### config.mk
export PLATFORM = asap7
export DESIGN_NAME = swt16_mem_arbiter_flat
export DESIGN_NICKNAME = d
export VERILOG_FILES = /design/src/rtl/swt16_arb_pkg.sv /design/src/rtl/swt16_mem_arbiter_if.sv /design/src/rtl/swt16_arb_prio.sv /design/src/rtl/swt16_mem_arbiter.sv /design/src/flat_wrapper.sv
export SDC_FILE = /design/constraint.sdc
export NUM_CORES = 1
export LEC_CHECK = 0
export ABC_AREA = 1
export BUFFER_PORTS_ARGS = -buffer_cell BUFx2_ASAP7_75t_R
export CORE_UTILIZATION = 25
export CORNER = WC
export DETAILED_ROUTE_END_ITERATION = 8
export GPL_ROUTABILITY_DRIVEN = 0
export SYNTH_ARGS = -nofsm -noshare
export SYNTH_HDL_FRONTEND = slang
export SYNTH_SLANG_ARGS = --single-unit
### constraint.sdc
# times in ps, capacitances in fF
create_clock -name clock -period 345 [get_ports clock]
set_input_delay 69 -clock clock [delete_from_list [all_inputs] [get_ports clock]]
set_output_delay 69 -clock clock [all_outputs]
set_load 2 [all_outputs]
### src/rtl/swt16_arb_pkg.sv
// Shared types for the IF/MEM memory arbiter: FSM state encoding, owner ids
// and the wait-state counter width helper.
package swt16_arb_pkg;

  typedef enum logic [1:0] {
    ST_IDLE   = 2'd0,
    ST_ACCESS = 2'd1,
    ST_RESP   = 2'd2
  } state_t;

  typedef enum logic {
    OWN_IF  = 1'b0,
    OWN_MEM = 1'b1
  } owner_t;

  // At least one bit so WAIT_STATES=0 still yields a legal counter.
  function automatic int cnt_width(input int wait_states);
    int w;
    w = $clog2(wait_states + 1);
    return (w < 1) ? 1 : w;
  endfunction

endpackage

### src/rtl/swt16_mem_arbiter_if.sv
// Bus bundle between the IF/MEM requesters, the arbiter and the memory macro.
// slave = arbiter side, master = requester/memory side.
interface swt16_mem_arbiter_if #(
  parameter int AW = 12,
  parameter int WW = 16
);
  logic          in_if_req;
  logic [AW-1:0] in_if_addr;
  logic          out_if_gnt;
  logic          out_if_valid;
  logic [WW-1:0] out_if_rdata;
  logic          out_stall_if;
  logic          in_mem_req;
  logic          in_mem_we;
  logic [AW-1:0] in_mem_addr;
  logic [WW-1:0] in_mem_wdata;
  logic          out_mem_gnt;
  logic          out_mem_valid;
  logic [WW-1:0] out_mem_rdata;
  logic          out_ram_en;
  logic          out_ram_we;
  logic [AW-1:0] out_ram_addr;
  logic [WW-1:0] out_ram_wdata;
  logic [WW-1:0] in_ram_rdata;

  modport slave (
    input  in_if_req, in_if_addr, in_mem_req, in_mem_we, in_mem_addr, in_mem_wdata,
           in_ram_rdata,
    output out_if_gnt, out_if_valid, out_if_rdata, out_stall_if,
           out_mem_gnt, out_mem_valid, out_mem_rdata,
           out_ram_en, out_ram_we, out_ram_addr, out_ram_wdata
  );

  modport master (
    output in_if_req, in_if_addr, in_mem_req, in_mem_we, in_mem_addr, in_mem_wdata,
           in_ram_rdata,
    input  out_if_gnt, out_if_valid, out_if_rdata, out_stall_if,
           out_mem_gnt, out_mem_valid, out_mem_rdata,
           out_ram_en, out_ram_we, out_ram_addr, out_ram_wdata
  );
endinterface

### src/rtl/swt16_arb_prio.sv
// Grant picker for the IF/MEM arbiter. Build option SWT16_ARB_RR_EN selects
// round robin on ties; otherwise MEM has fixed priority over IF.
module swt16_arb_prio
  import swt16_arb_pkg::*;
(
  input  logic   if_req,
  input  logic   mem_req,
  input  owner_t last_owner,
  output logic   gnt_if,
  output logic   gnt_mem
);

`ifdef SWT16_ARB_RR_EN
  always_comb begin
    gnt_if  = 1'b0;
    gnt_mem = 1'b0;
    if (if_req && mem_req) begin
      if (last_owner == OWN_MEM) gnt_if  = 1'b1;
      else                       gnt_mem = 1'b1;
    end else begin
      gnt_if  = if_req;
      gnt_mem = mem_req;
    end
  end
`else
  // The MEM stage holds the older instruction, so it always goes first.
  assign gnt_mem = mem_req;
  assign gnt_if  = if_req && !mem_req;
`endif

endmodule

### src/rtl/swt16_mem_arbiter.sv
// Single-port memory arbiter between fetch (IF, read-only) and memory stage
// (MEM, read/write). Tie policy selected by SWT16_ARB_RR_EN in swt16_arb_prio.
//
// state     | meaning
// ST_IDLE   | grants issued combinationally; request latched on grant
// ST_ACCESS | ram_en high, counting down wait states; read data captured at 0
// ST_RESP   | one-cycle valid pulse to the owner
module swt16_mem_arbiter
  import swt16_arb_pkg::*;
#(
  parameter int ADDR_WIDTH  = 12,
  parameter int WORD_WIDTH  = 16,
  parameter int WAIT_STATES = 1
) (
  input  logic                clock,
  input  logic                reset,
  swt16_mem_arbiter_if.slave  bus
);

  localparam int             CW       = cnt_width(WAIT_STATES);
  localparam logic [CW-1:0]  CNT_LOAD = CW'(WAIT_STATES);

  state_t                 state_q, state_d;
  owner_t                 owner_q, last_owner_q;
  logic [ADDR_WIDTH-1:0]  addr_q;
  logic                   we_q;
  logic [WORD_WIDTH-1:0]  wdata_q;
  logic [WORD_WIDTH-1:0]  if_rdata_q, mem_rdata_q;
  logic [CW-1:0]          cnt_q;
  logic                   pick_if, pick_mem;
  logic                   gnt_if, gnt_mem;

  swt16_arb_prio u_prio (
    .if_req     (bus.in_if_req),
    .mem_req    (bus.in_mem_req),
    .last_owner (last_owner_q),
    .gnt_if     (pick_if),
    .gnt_mem    (pick_mem)
  );

  // Gated by reset so nothing is granted while reset is held.
  assign gnt_if  = reset && (state_q == ST_IDLE) && pick_if;
  assign gnt_mem = reset && (state_q == ST_IDLE) && pick_mem;

  always_ff @(posedge clock or negedge reset) begin
    if (!reset) state_q <= ST_IDLE;
    else        state_q <= state_d;
  end

  always_comb begin
    state_d = state_q;
    case (state_q)
      ST_IDLE:   if (gnt_if || gnt_mem) state_d = ST_ACCESS;
      ST_ACCESS: if (cnt_q == '0)       state_d = ST_RESP;
      ST_RESP:                          state_d = ST_IDLE;
      default:                          state_d = ST_IDLE;
    endcase
  end

  always_ff @(posedge clock or negedge reset) begin
    if (!reset) begin
      owner_q      <= OWN_IF;
      last_owner_q <= OWN_IF;
      addr_q       <= '0;
      we_q         <= 1'b0;
      wdata_q      <= '0;
      cnt_q        <= '0;
      if_rdata_q   <= '0;
      mem_rdata_q  <= '0;
    end else begin
      case (state_q)
        ST_IDLE: begin
          if (gnt_mem) begin
            addr_q       <= bus.in_mem_addr;
            we_q         <= bus.in_mem_we;
            wdata_q      <= bus.in_mem_wdata;
            owner_q      <= OWN_MEM;
            last_owner_q <= OWN_MEM;
            cnt_q        <= CNT_LOAD;
          end else if (gnt_if) begin
            addr_q       <= bus.in_if_addr;
            we_q         <= 1'b0;
            wdata_q      <= '0;
            owner_q      <= OWN_IF;
            last_owner_q <= OWN_IF;
            cnt_q        <= CNT_LOAD;
          end
        end
        ST_ACCESS: begin
          if (cnt_q != '0) begin
            cnt_q <= cnt_q - CW'(1);
          end else if (owner_q == OWN_MEM) begin
            mem_rdata_q <= we_q ? '0 : bus.in_ram_rdata;
          end else begin
            if_rdata_q <= bus.in_ram_rdata;
          end
        end
        default: ;
      endcase
    end
  end

  always_comb begin
    bus.out_if_gnt    = gnt_if;
    bus.out_mem_gnt   = gnt_mem;
    bus.out_stall_if  = reset && bus.in_if_req && !gnt_if;
    bus.out_if_valid  = 1'b0;
    bus.out_mem_valid = 1'b0;
    bus.out_ram_en    = 1'b0;
    bus.out_ram_we    = 1'b0;
    bus.out_ram_addr  = '0;
    bus.out_ram_wdata = '0;
    case (state_q)
      ST_ACCESS: begin
        bus.out_ram_en    = 1'b1;
        bus.out_ram_we    = we_q;
        bus.out_ram_addr  = addr_q;
        bus.out_ram_wdata = wdata_q;
      end
      ST_RESP: begin
        bus.out_if_valid  = (owner_q == OWN_IF);
        bus.out_mem_valid = (owner_q == OWN_MEM);
      end
      default: ;
    endcase
  end

  assign bus.out_if_rdata  = if_rdata_q;
  assign bus.out_mem_rdata = mem_rdata_q;

endmodule

### src/flat_wrapper.sv
// flat-port wrapper written by rule: the top's interface ports become plain ports
module swt16_mem_arbiter_flat import swt16_arb_pkg::*;
#(
  parameter int ADDR_WIDTH  = 12,
  parameter int WORD_WIDTH  = 16,
  parameter int WAIT_STATES = 1
)
  (clock, reset, bus_in_if_req, bus_in_if_addr, bus_in_mem_req, bus_in_mem_we, bus_in_mem_addr, bus_in_mem_wdata, bus_in_ram_rdata, bus_out_if_gnt, bus_out_if_valid, bus_out_if_rdata, bus_out_stall_if, bus_out_mem_gnt, bus_out_mem_valid, bus_out_mem_rdata, bus_out_ram_en, bus_out_ram_we, bus_out_ram_addr, bus_out_ram_wdata);
  swt16_mem_arbiter_if #(.AW((12)), .WW((16))) bus_i ();
  input  logic clock;
  input  logic reset;
  input wire logic [$bits(bus_i.in_if_req)-1:0] bus_in_if_req;
  input wire logic [$bits(bus_i.in_if_addr)-1:0] bus_in_if_addr;
  input wire logic [$bits(bus_i.in_mem_req)-1:0] bus_in_mem_req;
  input wire logic [$bits(bus_i.in_mem_we)-1:0] bus_in_mem_we;
  input wire logic [$bits(bus_i.in_mem_addr)-1:0] bus_in_mem_addr;
  input wire logic [$bits(bus_i.in_mem_wdata)-1:0] bus_in_mem_wdata;
  input wire logic [$bits(bus_i.in_ram_rdata)-1:0] bus_in_ram_rdata;
  output wire logic [$bits(bus_i.out_if_gnt)-1:0] bus_out_if_gnt;
  output wire logic [$bits(bus_i.out_if_valid)-1:0] bus_out_if_valid;
  output wire logic [$bits(bus_i.out_if_rdata)-1:0] bus_out_if_rdata;
  output wire logic [$bits(bus_i.out_stall_if)-1:0] bus_out_stall_if;
  output wire logic [$bits(bus_i.out_mem_gnt)-1:0] bus_out_mem_gnt;
  output wire logic [$bits(bus_i.out_mem_valid)-1:0] bus_out_mem_valid;
  output wire logic [$bits(bus_i.out_mem_rdata)-1:0] bus_out_mem_rdata;
  output wire logic [$bits(bus_i.out_ram_en)-1:0] bus_out_ram_en;
  output wire logic [$bits(bus_i.out_ram_we)-1:0] bus_out_ram_we;
  output wire logic [$bits(bus_i.out_ram_addr)-1:0] bus_out_ram_addr;
  output wire logic [$bits(bus_i.out_ram_wdata)-1:0] bus_out_ram_wdata;
  assign bus_i.in_if_req = bus_in_if_req;
  assign bus_i.in_if_addr = bus_in_if_addr;
  assign bus_i.in_mem_req = bus_in_mem_req;
  assign bus_i.in_mem_we = bus_in_mem_we;
  assign bus_i.in_mem_addr = bus_in_mem_addr;
  assign bus_i.in_mem_wdata = bus_in_mem_wdata;
  assign bus_i.in_ram_rdata = bus_in_ram_rdata;
  assign bus_out_if_gnt = bus_i.out_if_gnt;
  assign bus_out_if_valid = bus_i.out_if_valid;
  assign bus_out_if_rdata = bus_i.out_if_rdata;
  assign bus_out_stall_if = bus_i.out_stall_if;
  assign bus_out_mem_gnt = bus_i.out_mem_gnt;
  assign bus_out_mem_valid = bus_i.out_mem_valid;
  assign bus_out_mem_rdata = bus_i.out_mem_rdata;
  assign bus_out_ram_en = bus_i.out_ram_en;
  assign bus_out_ram_we = bus_i.out_ram_we;
  assign bus_out_ram_addr = bus_i.out_ram_addr;
  assign bus_out_ram_wdata = bus_i.out_ram_wdata;
  swt16_mem_arbiter #(.ADDR_WIDTH(ADDR_WIDTH), .WORD_WIDTH(WORD_WIDTH), .WAIT_STATES(WAIT_STATES)) u_core (.clock(clock), .reset(reset), .bus(bus_i));
endmodule
### asap7_excerpts/config.mk
# From asap7/config.mk (excerpt)
# The design's config.mk overrides what is set with ?=.
export DONT_USE_CELLS          = *x1p*_ASAP7* *xp*_ASAP7*
export DONT_USE_CELLS          += SDF* ICG*
export IO_PLACER_H             ?= M4
export IO_PLACER_V             ?= M5
export PLACE_DENSITY ?= 0.60
export MIN_ROUTING_LAYER       ?= M2
export MIN_CLK_ROUTING_LAYER   ?= M4
export MAX_ROUTING_LAYER       ?= M7
### asap7_excerpts/tech.lef
# From asap7/lef/asap7_tech_1x_201209.lef (excerpt)
LAYER M1
  TYPE ROUTING ;
  DIRECTION VERTICAL ;
  PITCH 0.036 ;
  WIDTH 0.018 ;
END M1
LAYER M2
  TYPE ROUTING ;
  DIRECTION HORIZONTAL ;
  WIDTH 0.018 ;
  PITCH 0.045 0.036 ;
END M2
LAYER M3
  TYPE ROUTING ;
  DIRECTION VERTICAL ;
  PITCH 0.036 ;
  WIDTH 0.018 ;
END M3
LAYER M4
  TYPE ROUTING ;
  DIRECTION HORIZONTAL ;
  PITCH 0.048 ;
  WIDTH 0.024 ;
END M4
LAYER M5
  TYPE ROUTING ;
  DIRECTION VERTICAL ;
  PITCH 0.048 ;
  WIDTH 0.024 ;
END M5
LAYER M6
  TYPE ROUTING ;
  DIRECTION HORIZONTAL ;
  PITCH 0.064 ;
  WIDTH 0.032 ;
END M6
LAYER M7
  TYPE ROUTING ;
  DIRECTION VERTICAL ;
  PITCH 0.064 ;
  WIDTH 0.032 ;
  TYPE ROUTING ;
  DIRECTION VERTICAL ;
END M7
# From asap7/lef/asap7sc7p5t_28_R_1x_220121a.lef (excerpt)
SITE asap7sc7p5t
  CLASS CORE ;
  SIZE 0.054 BY 0.270 ;
END asap7sc7p5t
### asap7_excerpts/setRC.tcl
# From asap7/setRC.tcl (excerpt)
# Resistance in kohm and capacitance in fF, per um of wire. Final timing uses extracted values instead.
set_layer_rc -layer M2 -resistance 4.62311E-02 -capacitance 1.84542E-01
set_layer_rc -layer M3 -resistance 3.63251E-02 -capacitance 1.53955E-01
set_layer_rc -layer M4 -resistance 2.03083E-02 -capacitance 1.89434E-01
set_layer_rc -layer M5 -resistance 1.93005E-02 -capacitance 1.71593E-01
set_layer_rc -layer M6 -resistance 1.18619E-02 -capacitance 1.76146E-01
set_layer_rc -layer M7 -resistance 1.25311E-02 -capacitance 1.47030E-01
set_wire_rc -signal -resistance 3.23151E-02 -capacitance 1.73323E-01
set_wire_rc -clock -resistance 5.13971E-02 -capacitance 1.44549E-01
### asap7_excerpts/cells.lib
/* An excerpt, not the whole library; the values are those that the flow read. Cells: for some kinds
   of gate, the type with the most total area after synthesis of the first run. Some cells of the
   worst setup path after layout of the first run are included. Some of that path's arcs have their
   delay table, with only the index points near the path's slews and loads. The other tables are
   samples, cut to their first index points. All files have the units and conditions of the first.
   Other cells, attributes and tables are omitted. */
/* asap7/lib/NLDM/asap7sc7p5t_AO_RVT_SS_nldm_211120.lib.gz */
library (asap7sc7p5t_AO_RVT_SS_nldm_211120) {
  delay_model : table_lookup;
  capacitive_load_unit (1,ff);
  leakage_power_unit : "1pW";
  time_unit : "1ps";
  voltage_unit : "1V";
  nom_temperature : 100;
  nom_voltage : 0.63;
  operating_conditions (PVT_0P63V_100C) {
    process : 1;
    temperature : 100;
    voltage : 0.63;
  }
  cell (AOI21x1_ASAP7_75t_R) {
    area : 0.11664;
    leakage_power () {
      value : 1808.77;
    }
    pin (Y) {
      direction : output;
      function : "(!A1 * !B) + (!A2 * !B)";
    }
    pin (A1) {
      direction : input;
      capacitance : 1.02945;
    }
    pin (A2) {
      direction : input;
      capacitance : 0.885352;
    }
    pin (B) {
      direction : input;
      capacitance : 1.06635;
    }
  }
}
/* asap7/lib/NLDM/asap7sc7p5t_INVBUF_RVT_SS_nldm_220122.lib.gz */
library (asap7sc7p5t_INVBUF_RVT_SS_nldm_211120) {
  lu_table_template (delay_template_7x7_x1) {
    variable_1 : input_net_transition;
    variable_2 : total_output_net_capacitance;
  }
  cell (BUFx6f_ASAP7_75t_R) {
    area : 0.1458;
    pin (Y) {
      direction : output;
      function : "A";
      timing () {
        related_pin : "A";
        timing_sense : positive_unate;
        timing_type : combinational;
        cell_fall (delay_template_7x7_x1) {
          index_1 ("10, 20, 40, 80, 160");
          index_2 ("2.88, 5.76, 11.52");
          values ( \
            "25.3251, 28.6431, 34.2268", \
            "28.8082, 32.1925, 37.8381", \
            "35.6888, 39.0962, 44.7122", \
            "45.8207, 49.4843, 55.4354", \
            "59.1864, 63.2342, 69.599" \
          );
        }
      }
    }
    pin (A) {
      direction : input;
      capacitance : 1.11924;
    }
  }
  cell (INVx1_ASAP7_75t_R) {
    area : 0.04374;
    leakage_power () {
      value : 707.158;
    }
    pin (Y) {
      direction : output;
      function : "!A";
    }
    pin (A) {
      direction : input;
      capacitance : 0.578766;
    }
  }
  cell (INVx2_ASAP7_75t_R) {
    area : 0.05832;
    pin (Y) {
      direction : output;
      function : "!A";
      timing () {
        related_pin : "A";
        timing_sense : negative_unate;
        timing_type : combinational;
        cell_rise (delay_template_7x7_x1) {
          index_1 ("20, 40, 80");
          index_2 ("1.44, 2.88");
          values ( \
            "14.43, 19.3887", \
            "19.1038, 26.0429", \
            "25.2373, 34.8508" \
          );
        }
      }
    }
    pin (A) {
      direction : input;
      capacitance : 1.10936;
    }
  }
}
/* asap7/lib/NLDM/asap7sc7p5t_OA_RVT_SS_nldm_211120.lib.gz */
library (asap7sc7p5t_OA_RVT_SS_nldm_211120) {
  cell (OAI21x1_ASAP7_75t_R) {
    area : 0.11664;
    leakage_power () {
      value : 1909.21;
    }
    pin (Y) {
      direction : output;
      function : "(!A1 * !A2) + (!B)";
    }
    pin (A1) {
      direction : input;
      capacitance : 1.02824;
    }
    pin (A2) {
      direction : input;
      capacitance : 0.874367;
    }
    pin (B) {
      direction : input;
      capacitance : 1.16756;
    }
  }
}
/* asap7/lib/NLDM/asap7sc7p5t_SEQ_RVT_SS_nldm_220123.lib */
library (asap7sc7p5t_SEQ_RVT_SS_nldm_220123) {
  lu_table_template (delay_template_7x7) {
    variable_1 : input_net_transition;
    variable_2 : total_output_net_capacitance;
  }
  power_lut_template (passive_power_template_7x1) {
    variable_1 : input_transition_time;
  }
  cell (DFFASRHQNx1_ASAP7_75t_R) {
    area : 0.37908;
    leakage_power () {
      value : 4004.39;
    }
    pin (QN) {
      direction : output;
      function : "IQN";
      timing () {
        related_pin : "CLK";
        timing_sense : non_unate;
        timing_type : rising_edge;
        cell_fall (delay_template_7x7) {
          index_1 ("10, 20, 40, 80");
          index_2 ("0.72, 1.44, 2.88");
          values ( \
            "82.1774, 91.5516, 105.75", \
            "85.879, 95.2297, 109.433", \
            "92.7843, 102.134, 116.347", \
            "103.8, 113.186, 127.4" \
          );
        }
      }
    }
    pin (CLK) {
      direction : input;
      capacitance : 0.433982;
      internal_power () {
        when : "(!D * !RESETN * !SETN * !QN)";
        rise_power (passive_power_template_7x1) {
          index_1 ("5, 10");
          values ( \
            "0.212268, 0.210696" \
          );
        }
      }
    }
    pin (D) {
      direction : input;
      capacitance : 0.527811;
    }
    pin (RESETN) {
      direction : input;
      capacitance : 0.704025;
    }
    pin (SETN) {
      direction : input;
      capacitance : 1.02641;
    }
    ff (IQN,IQNN) {
      clear : "!SETN";
      clocked_on : "CLK";
      next_state : "!D";
      preset : "!RESETN";
    }
  }
}
/* asap7/lib/NLDM/asap7sc7p5t_SIMPLE_RVT_SS_nldm_211120.lib.gz */
library (asap7sc7p5t_SIMPLE_RVT_SS_nldm_211120) {
  lu_table_template (delay_template_7x7_x1) {
    variable_1 : input_net_transition;
    variable_2 : total_output_net_capacitance;
  }
  cell (AND2x4_ASAP7_75t_R) {
    area : 0.1458;
    pin (Y) {
      direction : output;
      function : "(A * B)";
      timing () {
        related_pin : "B";
        timing_sense : positive_unate;
        timing_type : combinational;
        cell_fall (delay_template_7x7_x1) {
          index_1 ("10, 20, 40, 80");
          index_2 ("2.88, 5.76, 11.52");
          values ( \
            "28.8199, 33.4569, 41.3343", \
            "32.4194, 37.0414, 44.9391", \
            "39.4953, 43.9945, 51.88", \
            "50.3322, 55.2363, 63.3995" \
          );
        }
      }
    }
    pin (A) {
      direction : input;
      capacitance : 0.952813;
    }
    pin (B) {
      direction : input;
      capacitance : 0.914873;
    }
  }
  cell (NAND2x1_ASAP7_75t_R) {
    area : 0.08748;
    leakage_power () {
      value : 1019.9;
    }
    pin (Y) {
      direction : output;
      function : "(!A) + (!B)";
    }
    pin (A) {
      direction : input;
      capacitance : 0.924899;
    }
    pin (B) {
      direction : input;
      capacitance : 0.924444;
    }
  }
  cell (NOR2x2_ASAP7_75t_R) {
    area : 0.1458;
    pin (Y) {
      direction : output;
      function : "(!A * !B)";
      timing () {
        related_pin : "A";
        timing_sense : negative_unate;
        timing_type : combinational;
        cell_fall (delay_template_7x7_x1) {
          index_1 ("10, 20, 40");
          index_2 ("5.76, 11.52");
          values ( \
            "24.4752, 38.583", \
            "28.1682, 42.2903", \
            "35.8655, 49.7861" \
          );
        }
      }
    }
    pin (A) {
      direction : input;
      capacitance : 1.81013;
    }
    pin (B) {
      direction : input;
      capacitance : 1.92722;
    }
  }
}
### After elaboration in Yosys (flattened, before gate mapping)

Index checks and enable logic that the tools add are counted.

* add/sub/neg operators: 1
* equality and inequality tests: 5
* multiplexer cells: 21
* bitwise logic cells: 2
* reductions and logical operators: 17

Operators with widths (number)
* $mux 16: 4
* $mux 12: 3
* $mux 1: 10
* $logic_and 1x1->1: 6
* $reduce_and 2->1: 3
* $reduce_and 3->1: 2
* $mux 2: 2
* $ne 2x2->1 const B: 2
* $pmux 2 s2: 1
* $reduce_bool 2->1: 2
* $ne 3x1->1 const B: 1
* $eq 2x1->1 const B: 1
* $eq 2x2->1 const B: 1
* $logic_not 1->1: 2
* $logic_not 2->1: 1
* $not 1->1: 2
* $pmux 1 s2: 1
* $logic_or 1x1->1: 1
* $sub 1x1->1 const B: 1

* register bits after elaboration: 65
* bits of input ports: 61
* output and inout bits: 67
* word-level logic and storage cells: 54

### Longest topological paths before layout

Gate-level depths: netlist of the first run.

* depth after elaboration: 6
* depth in mapped cells: 7
* mapped depth without buffers: 6

### By module

From an unflattened synthesis of the first run, not the netlist that was laid out.

* cells, all modules: 397
* area, all modules: 53.727 sq um

By module, submodules not included
* swt16_mem_arbiter: times used 1, cells an instance 394, area each 53.450 sq um, sequential area each 24.640 sq um
* swt16_arb_prio: times used 1, cells an instance 3, area each 0.277 sq um, sequential area each 0.000 sq um

### Least setup slack after synthesis of the first run

OpenSTA, ideal clock, no wires.

* path type: reg-to-output
* start point: register u_core.state_q[1]
* end point: output port bus_out_ram_wdata[0]
* data arrival time: 319.3 ps
* required time: 276.0 ps
* setup slack: -43.3 ps
* cell stages (with the launch flop): 6
* path buffers: 1
* path through: DFFASRHQNx1 INVx2 NOR2x2 INVx2 BUFx2 NOR2x1

* longest elaborated chain between the ends: 2

Ends and longest elaborated chain
* from (decl): RTL line swt16_mem_arbiter.sv:23 `state_t state_q, state_d;`
* from (signal assigned): RTL line swt16_mem_arbiter.sv:47 `else state_q <= state_d;`
* $eq 2x1->1: RTL line swt16_mem_arbiter.sv:113 `case (state_q)`
* $mux 16: RTL line swt16_mem_arbiter.sv:113
* to (decl): RTL line flat_wrapper.sv:29 `output wire logic [$bits(bus_i.out_ram_wdata)-1:0] bus_out_ram_wdata;`

Every way passes these cells.

### Worst setup path in the final report of the first run

* start point: register u_core.state_q[1]
* end point: output port bus_out_ram_addr[0]

* longest elaborated chain between the ends: 2

Ends and longest elaborated chain
* $eq 2x1->1: RTL line swt16_mem_arbiter.sv:113
* $mux 12: RTL line swt16_mem_arbiter.sv:113
* to (decl): RTL line flat_wrapper.sv:28 `output wire logic [$bits(bus_i.out_ram_addr)-1:0] bus_out_ram_addr;`

Every way passes these cells.

### Use of the excerpt's cells after synthesis of the first run

Cells by type
* DFFASRHQNx1: number 65, area 24.640 sq um
* OAI21x1: number 106, area 12.364 sq um
* INVx1: number 76, area 3.324 sq um
* AOI21x1: number 24, area 2.799 sq um
* NAND2x1: number 25, area 2.187 sq um
* BUFx6f: number 2, area 0.292 sq um
* NOR2x2: number 1, area 0.146 sq um
* INVx2: number 2, area 0.117 sq um
* types not in the excerpt (14): number 75, area 7.275 sq um
* total: number 376, area 53.144 sq um

### Worst setup path after layout of the first run, arc by arc

With extracted wires. A load is pins plus wire; the timer also models wire resistance, so a delay can differ from the table's value at that load.

* path type: reg-to-output
* launch clock arrival: 90.5 ps

Arc by arc
* DFFASRHQNx1: timing arc CLK->QN, transitions rise->fall, wire delay to the input 0.0 ps, input slew 34.2 ps, output load 2.06 fF, cell delay 106.2 ps, arrival at the output 196.7 ps
* INVx2: timing arc A->Y, transitions fall->rise, wire delay to the input 0.2 ps, input slew 52.3 ps, output load 2.39 fF, cell delay 26.0 ps, arrival at the output 222.9 ps
* NOR2x2: timing arc A->Y, transitions rise->fall, wire delay to the input 0.2 ps, input slew 31.1 ps, output load 9.54 fF, cell delay 41.0 ps, arrival at the output 264.1 ps
* BUFx6f: timing arc A->Y, transitions fall->fall, wire delay to the input 1.1 ps, input slew 63.0 ps, output load 7.00 fF, cell delay 45.6 ps, arrival at the output 310.7 ps
* AND2x4: timing arc B->Y, transitions fall->fall, wire delay to the input 2.1 ps, input slew 22.9 ps, output load 1.44 fF, cell delay 31.1 ps, arrival at the output 343.9 ps
* BUFx6f: timing arc A->Y, transitions fall->fall, wire delay to the input 0.2 ps, input slew 11.6 ps, output load 2.25 fF, cell delay 25.1 ps, arrival at the output 369.2 ps

* data arrival time: 369.5 ps
* required time: 276.0 ps
* setup slack: -93.5 ps

==> flow_summary.json, run 1 <==
{
  "relSlewSlack_pct": 45.9,
  "num_rows": 53,
  "violations": "setup timing",
  "layout_setup_ws_ps": -93.5,
  "die_area_sq_um": 275,
  "tns_ps": -5530,
  "cts_tree": "done",
  "wl_per_cell_um": 1.83,
  "grt_max_degree": 49,
  "grt_pass1_wl_um": 2140,
  "cts_htree_levels": 3,
  "status": "finished with violations",
  "overflow": 0,
  "p_sw_share_pct": 41.6,
  "clockRootBuffer": "BUFx4",
  "core-area_sq_um": 208,
  "drtAntennaViolNets": 0,
  "worst_slew_pin_slew_ps": 173,
  "fin_crit_sh_pct": 127,
  "top_layer_used": "M5",
  "wl_m2_um": 519,
  "timing.final.hold_violations": 0,
  "slowest_delay_ps": 106,
  "final_cells": 751,
  "dpl.cell_count": 677,
  "crit_buf_inv": 3,
  "powerDensity_nw_per_um2": 14800,
  "initial_core_util_pct": 25.6,
  "cts_made_buffers": 9,
  "clock.fmax_ghz": 2.28,
  "max-cap-violations": 0,
  "crit_path_start_kind": "flip-flop",
  "rsz0062_at_grt": "true",
  "synth.avg_cell_area_sq_um": 0.141,
  "critical_path_class": "flip-flop to output pin",
  "hold_path.class": "input pin to flip-flop",
  "ys_warn_count": 1,
  "wirelength_um": 1370,
  "drive_gt1_share_pct": 40.9,
  "internal_power_w": 0.000683,
  "power.switching_w": 0.000487,
  "portBuffers": 127,
  "seqPwrFrac_pct": 29.4,
  "min_period_ps": 438,
  "leakage_nw": 885,
  "netlist_area_sq_um": 53.1,
  "clock_path_buffers": 2,
  "critPathRequiredTime_ps": 276,
  "m3_length_um": 684,
  "io_pins": 128,
  "dr_wl_m4_um": 102,
  "yosysSeqAreaShare_pct": 46.4,
  "cp_cell_sequence": "INVx2 -> NOR2x2 -> BUFx6f -> AND2x4 -> BUFx6f",
  "ys_seq_elements": 65,
  "endpoint_kind": "output pin",
  "synthCells": 376,
  "dp_hpwl_um": 999,
  "combPwrFrac_pct": 59.1,
  "clkTransAtPathRegs_ps": 34,
  "grt_pass1_vias": 4167,
  "cts_sinks": 65,
  "ys.flop_type": "DFFASRHQNx1",
  "setup_viol": 99,
  "cpMaxStageDelayCell": "DFFASRHQNx1",
  "finalNetCount": 701,
  "crit_arrival_ps": 369,
  "dr.pass1.iters": 2,
  "fin_skew_ps": 6.88,
  "die_y_um": 16.6,
  "path_common_cell": "BUFx6f",
  "clk_latency_ps": 91,
  "cpLargestDelayFamily": "flip-flops",
  "avgViaCountPerCell": 5.64,
  "die_w_um": 16.6,
  "drt_iter0_drc": 57,
  "area.growth.synth_to_final_pct": 49.1,
  "finalPower_w": 0.00117,
  "grt_use_total_pct": 6.12,
  "dr_total_vias": 4235,
  "async_flop_share_pct": 100,
  "antenna-diode-count": 0,
  "clkPwrFrac_pct": 11.5,
  "drc": 0,
  "yosysUniqueCellTypes": 22,
  "vdd_drop_max_mv": 3.96,
  "crit_fanout": 7,
  "final-max-slew-violation-count": 0
}
registers in the layout, indices dropped and copies added, names as in the netlist:
signal / count
u_core.cnt_q: 1
u_core.we_q: 1
u_core.state_q: 2
u_core.wdata_q: 16
u_core.addr_q: 12
u_core.bus.out_if_rdata: 16
u_core.bus.out_mem_rdata: 16
u_core.owner_q: 1
cell usage after synthesis (13+ instances only):
| cell | number | area [sq um] |
|---|---|---|
| AND2x2 | 13 | 1.14 |
| OAI21x1 | 106 | 12.4 |
| BUFx2 | 18 | 1.31 |
| AOI21x1 | 24 | 2.80 |
| NAND2x1 | 25 | 2.19 |
| INVx1 | 76 | 3.32 |
| NAND2x2 | 14 | 2.04 |
| DFFASRHQNx1 | 65 | 24.6 |
| NOR2x1 | 17 | 1.49 |
routing by layer:
metal | GRT usage, % | up-vias
M1 | - | 1629
M2 | 13.1 | 2324
M3 | 12.1 | 210
M4 | 2.19 | 72
M5 | 2.58 | 0
M6 | 0 | 0
M7 | 0 | -
logic make-up (layout without fill, tap and decap cells):
| group | Yosys count | after routing | share of synthesized area (%) |
|---|---|---|---|
| AO/OA/AOI/OAI | 134 | 134 | 29.3 |
| flip-flops | 65 | 65 | 46.4 |
| AND/OR/NAND/NOR | 73 | 73 | 13.7 |
| buffers and inverters | 103 | 308 | 10.6 |
| other | 1 | 65 | 0.0823 |
stage by stage:
stage / hold WS, ps / area, sq um / util (%) / setup slack (ps)
floorplan: 40.8 / 56.2 / - / -26.7
global placement: 68.0 / 68.8 / 33.1 / -8.81
detailed placement: 68.6 / 68.8 / 33.1 / -9.64
CTS: 0.289 / 76.0 / 36.6 / -99.0
global route: 0.0925 / 79.2 / 38.1 / -113
finish: 5.33 / 79.2 / 38.1 / -93.5
power groups by stage:
stage	sequential (W)	clock (W)	combinational, W
after floorplan	0.000343	0	0.000422
after global placement	0.000350	0	0.000567
after detailed placement	0.000350	0	0.000573
after CTS	0.000345	0.000138	0.000670
after global routing	0.000348	0.000144	0.000730
final	0.000344	0.000135	0.000692
worst register-to-register path, stage by stage (launching register included):
cell	delay, ps
DFFASRHQNx1	106
INVx2	26
NOR2x2	41
BUFx2	46
BUFx6f	26
NAND2x2	21
BUFx6f	36
BUFx12f	33
OAI21x1	25
OAI21x1	16
cell usage in the layout, fill, tap and decap left out, types with 15 or more instances in the layout:
cell         netlist  layout
BUFx2             18     145
OAI21x1          106     106
INVx1             76      75
DFFASRHQNx1       65      65
TIEHIx1            1      65
BUFx6f             2      32
BUFx3              1      25
NAND2x1           25      24
AOI21x1           24      24
NOR2x1            17      17
NAND2x2           14      15
path summary, 6_finish.rpt:
path	cells after the start	start	slack, ps	to
worst max-delay path	5	u_core.state_q[1]	-93	bus_out_ram_addr[0]
worst min-delay path	3	bus_in_ram_rdata[7]	5	u_core.bus.out_if_rdata[7]
worst max register to register	9	u_core.state_q[1]	-64	u_core.bus.out_mem_rdata[5]
worst min register to register	1	u_core.wdata_q[11]	84	u_core.wdata_q[11]
max in group asynchronous	3	reset	224	u_core.wdata_q[10]
min in group asynchronous	3	reset	30	u_core.owner_q
cell type report:
class	instances	area [sq um]
tie cells	65	2.84
clock inverters	1	0.0729
flip-flops and latches	65	24.6
clock buffers	15	1.79
repair inverters	1	0.0875
fillers	1030	129
repair buffers	210	19.6
well taps	106	3.09
inverters	81	3.76
multi-input cells	207	23.3
what timing repair did:
item,CTS,global route
hold endpoints to repair,9,25
hold buffers,9,24
setup buffers,13,6
pin swaps,11,5
cloned,3,4
resized for setup,93,17
endpoints found under the setup margin,77,99
No activity file was read; power rests on OpenSTA's default activity.
==> inputs of run 2 (changes only) <==
ABC_AREA = 0   (was 1)
CTS_CLUSTER_SIZE = 30   (was not set)
==> run 2 against run 1 <==
The flow still finishes with violations (setup timing). Fmax increased by 0.56%. First-iteration DRC count increased by 91%. Via count is 0.78% lower. Largest cell class unchanged.
==> flow_summary.json, run 2 <==
{
  "final_common_cell": "BUFx2",
  "yosysMostFrequentCell": "INVx1",
  "critical_path_class": "flip-flop to output pin",
  "dr_total_vias": 4202,
  "use_m4_pct": 3.11,
  "die_area_sq_um": 253,
  "avgViaCountPerCell": 6.49,
  "hold_path.class": "input pin to flip-flop",
  "yosysUniqueCellTypes": 23,
  "crit_path_start_kind": "flip-flop",
  "crit_arrival_ps": 367,
  "ys.flop_type": "DFFASRHQNx1",
  "powerDensity_nw_per_um2": 14900,
  "fin_crit_sh_pct": 126,
  "drive_gt1_share_pct": 44.6,
  "finalNetCount": 602,
  "antenna-diode-count": 0,
  "ys_seq_elements": 65,
  "endpoint_kind": "output pin",
  "wirelength_um": 1410,
  "yosysTopAreaCell": "DFFASRHQNx1",
  "grtUsagem2_pct": 14.2,
  "dr_wl_m4_um": 181,
  "grt_pass1_vias": 3957,
  "core-area_sq_um": 190,
  "cpLargestDelayFamily": "flip-flops",
  "violations": "setup timing",
  "io_pins": 128,
  "portBuffers": 127,
  "multi_input_comb_area_sq_um": 17.1,
  "cts_sinks": 65,
  "fillers": 944,
  "max-cap-violations": 0,
  "min_period_ps": 436,
  "die_w_um": 15.9,
  "cp_cell_sequence": "INVx2 -> BUFx6f -> AND3x1 -> BUFx3",
  "cts_tree": "done",
  "drc": 0,
  "post-place-ws_ps": -1.62,
  "relSlewSlack_pct": 55.7,
  "setup_viol": 68,
  "synth_top_area_share_pct": 51.1,
  "grt_use_total_pct": 6.64,
  "die_y_um": 15.9,
  "clock_path_buffers": 2,
  "worst_slew_pin_slew_ps": 142,
  "wl_m2_um": 503,
  "initial_core_util_pct": 25.4,
  "slowest_delay_ps": 119,
  "final_cell_mix": "119 x BUFx2, 65 x INVx1, 65 x DFFASRHQNx1, 65 x TIEHIx1, 40 x BUFx3",
  "final-max-slew-violation-count": 0,
  "num_rows": 51,
  "timing.final.hold_violations": 0,
  "area.growth.synth_to_final_pct": 37.7,
  "layout_setup_ws_ps": -91.0,
  "rsz0062_at_grt": "true",
  "cpMaxStageDelayCell": "DFFASRHQNx1",
  "crit_buf_inv": 3,
  "clkTransAtPathRegs_ps": 32,
  "regArea_sq_um": 24.6,
  "synthCells": 337,
  "grt_max_degree": 49,
  "dpl.cell_count": 609,
  "grtUsagem3_pct": 12.7,
  "drt_iter0_drc": 109,
  "dp_hpwl_um": 1020,
  "yosysSeqAreaShare_pct": 51.1,
  "drtAntennaViolNets": 0,
  "fin_util_pct": 34.9,
  "status": "finished with violations",
  "clk_latency_ps": 92,
  "clockRootBuffer": "BUFx4",
  "fin_skew_ps": 6.87,
  "busiest_layer": "M2",
  "synth.area.top_cells": "DFFASRHQNx1 51%, INVx1 6.2%, AND3x1 5.8%",
  "crit_fanout": 9,
  "synth.avg_cell_area_sq_um": 0.143,
  "async_flop_share_pct": 100,
  "m3_length_um": 659,
  "final_cells": 647,
  "finalPower_w": 0.000993,
  "netlist_area_sq_um": 48.3,
  "ys_warn_count": 1,
  "wl_per_cell_um": 2.17,
  "clock.fmax_ghz": 2.29,
  "dr.pass1.iters": 4,
  "critPathRequiredTime_ps": 276,
  "overflow": 0,
  "cts_htree_levels": 3,
  "cts_made_buffers": 9,
  "leakage_nw": 674,
  "yosys-top-cells-count": "68 x INVx1, 65 x DFFASRHQNx1, 32 x AND3x1, 31 x BUFx2, 18 x AO21x1",
  "grt_pass1_wl_um": 2030,
  "vdd_drop_max_mv": 2.69
}
-- run 2: through the flow --
step                      setup TNS, ps  cell area [sq um]  hold WS, ps
after global routing              -4729               66.4        0.543
after CTS                         -3781               65.1         4.18
final                             -3613               66.4         10.3
after detailed placement          -3.42               61.7         67.5
after floorplan                   -33.7               51.2         40.8
after global placement                0               61.7         67.7
-- run 2: final timing paths --
path | startpoint | endpoint | slack (ps) | cells past startpoint
hold reg to reg | u_core.wdata_q[2] | u_core.wdata_q[2] | 99 | 2
min in group asynchronous | reset | u_core.state_q[1] | 27 | 3
max in group asynchronous | reset | u_core.wdata_q[0] | 237 | 3
setup reg to reg | u_core.state_q[1] | u_core.addr_q[10] | -30 | 6
hold / removal | bus_in_mem_wdata[4] | u_core.wdata_q[4] | 10 | 2
setup / recovery | u_core.state_q[0] | bus_out_ram_addr[0] | -91 | 4
-- run 2: metal layers --
metal  up-vias  part of all wire, %
M2        2292                   36
M6           0                    0
M5           0                  4.5
M3         318                   47
M4          70                   13
M1        1522                    -
M7           -                    0
-- run 2: cell type report --
cell class,instances,share of cell area (%)
clock inverters,2,0.241
multi-input cells,159,25.7
inverters,69,4.67
well taps,102,4.48
clock buffers,13,2.13
repair buffers,171,21.3
repair inverters,1,0.0878
tie cells,65,4.28
flip-flops and latches,65,37.1
-- run 2: kinds of logic (layout without fill, tap and decap cells) --
group,count (synthesis),after routing,synth area share [%]
buffers and inverters,117,256,14.7
flip-flops,65,65,51.1
AND/OR/NAND/NOR,87,88,18.2
other,1,65,0.0906
AO/OA/AOI/OAI,67,71,16.0
-- run 2: timing repair --
item	CTS	global route
endpoints found under the hold margin	3	1
hold buffers	2	1
gates cloned	1	6
pin swaps	23	10
gates resized for setup	50	10
endpoints found under the setup margin	56	98
setup buffers	7	7
-- run 2: power breakdown --
| part | switching [W] | internal (W) | total [W] |
|---|---|---|---|
| clock network | 0.0000609 | 0.0000582 | 0.000119 |
| registers | 0.0000280 | 0.000295 | 0.000323 |
| logic | 0.000278 | 0.000272 | 0.000550 |
| total | 0.000367 | 0.000625 | 0.000993 |
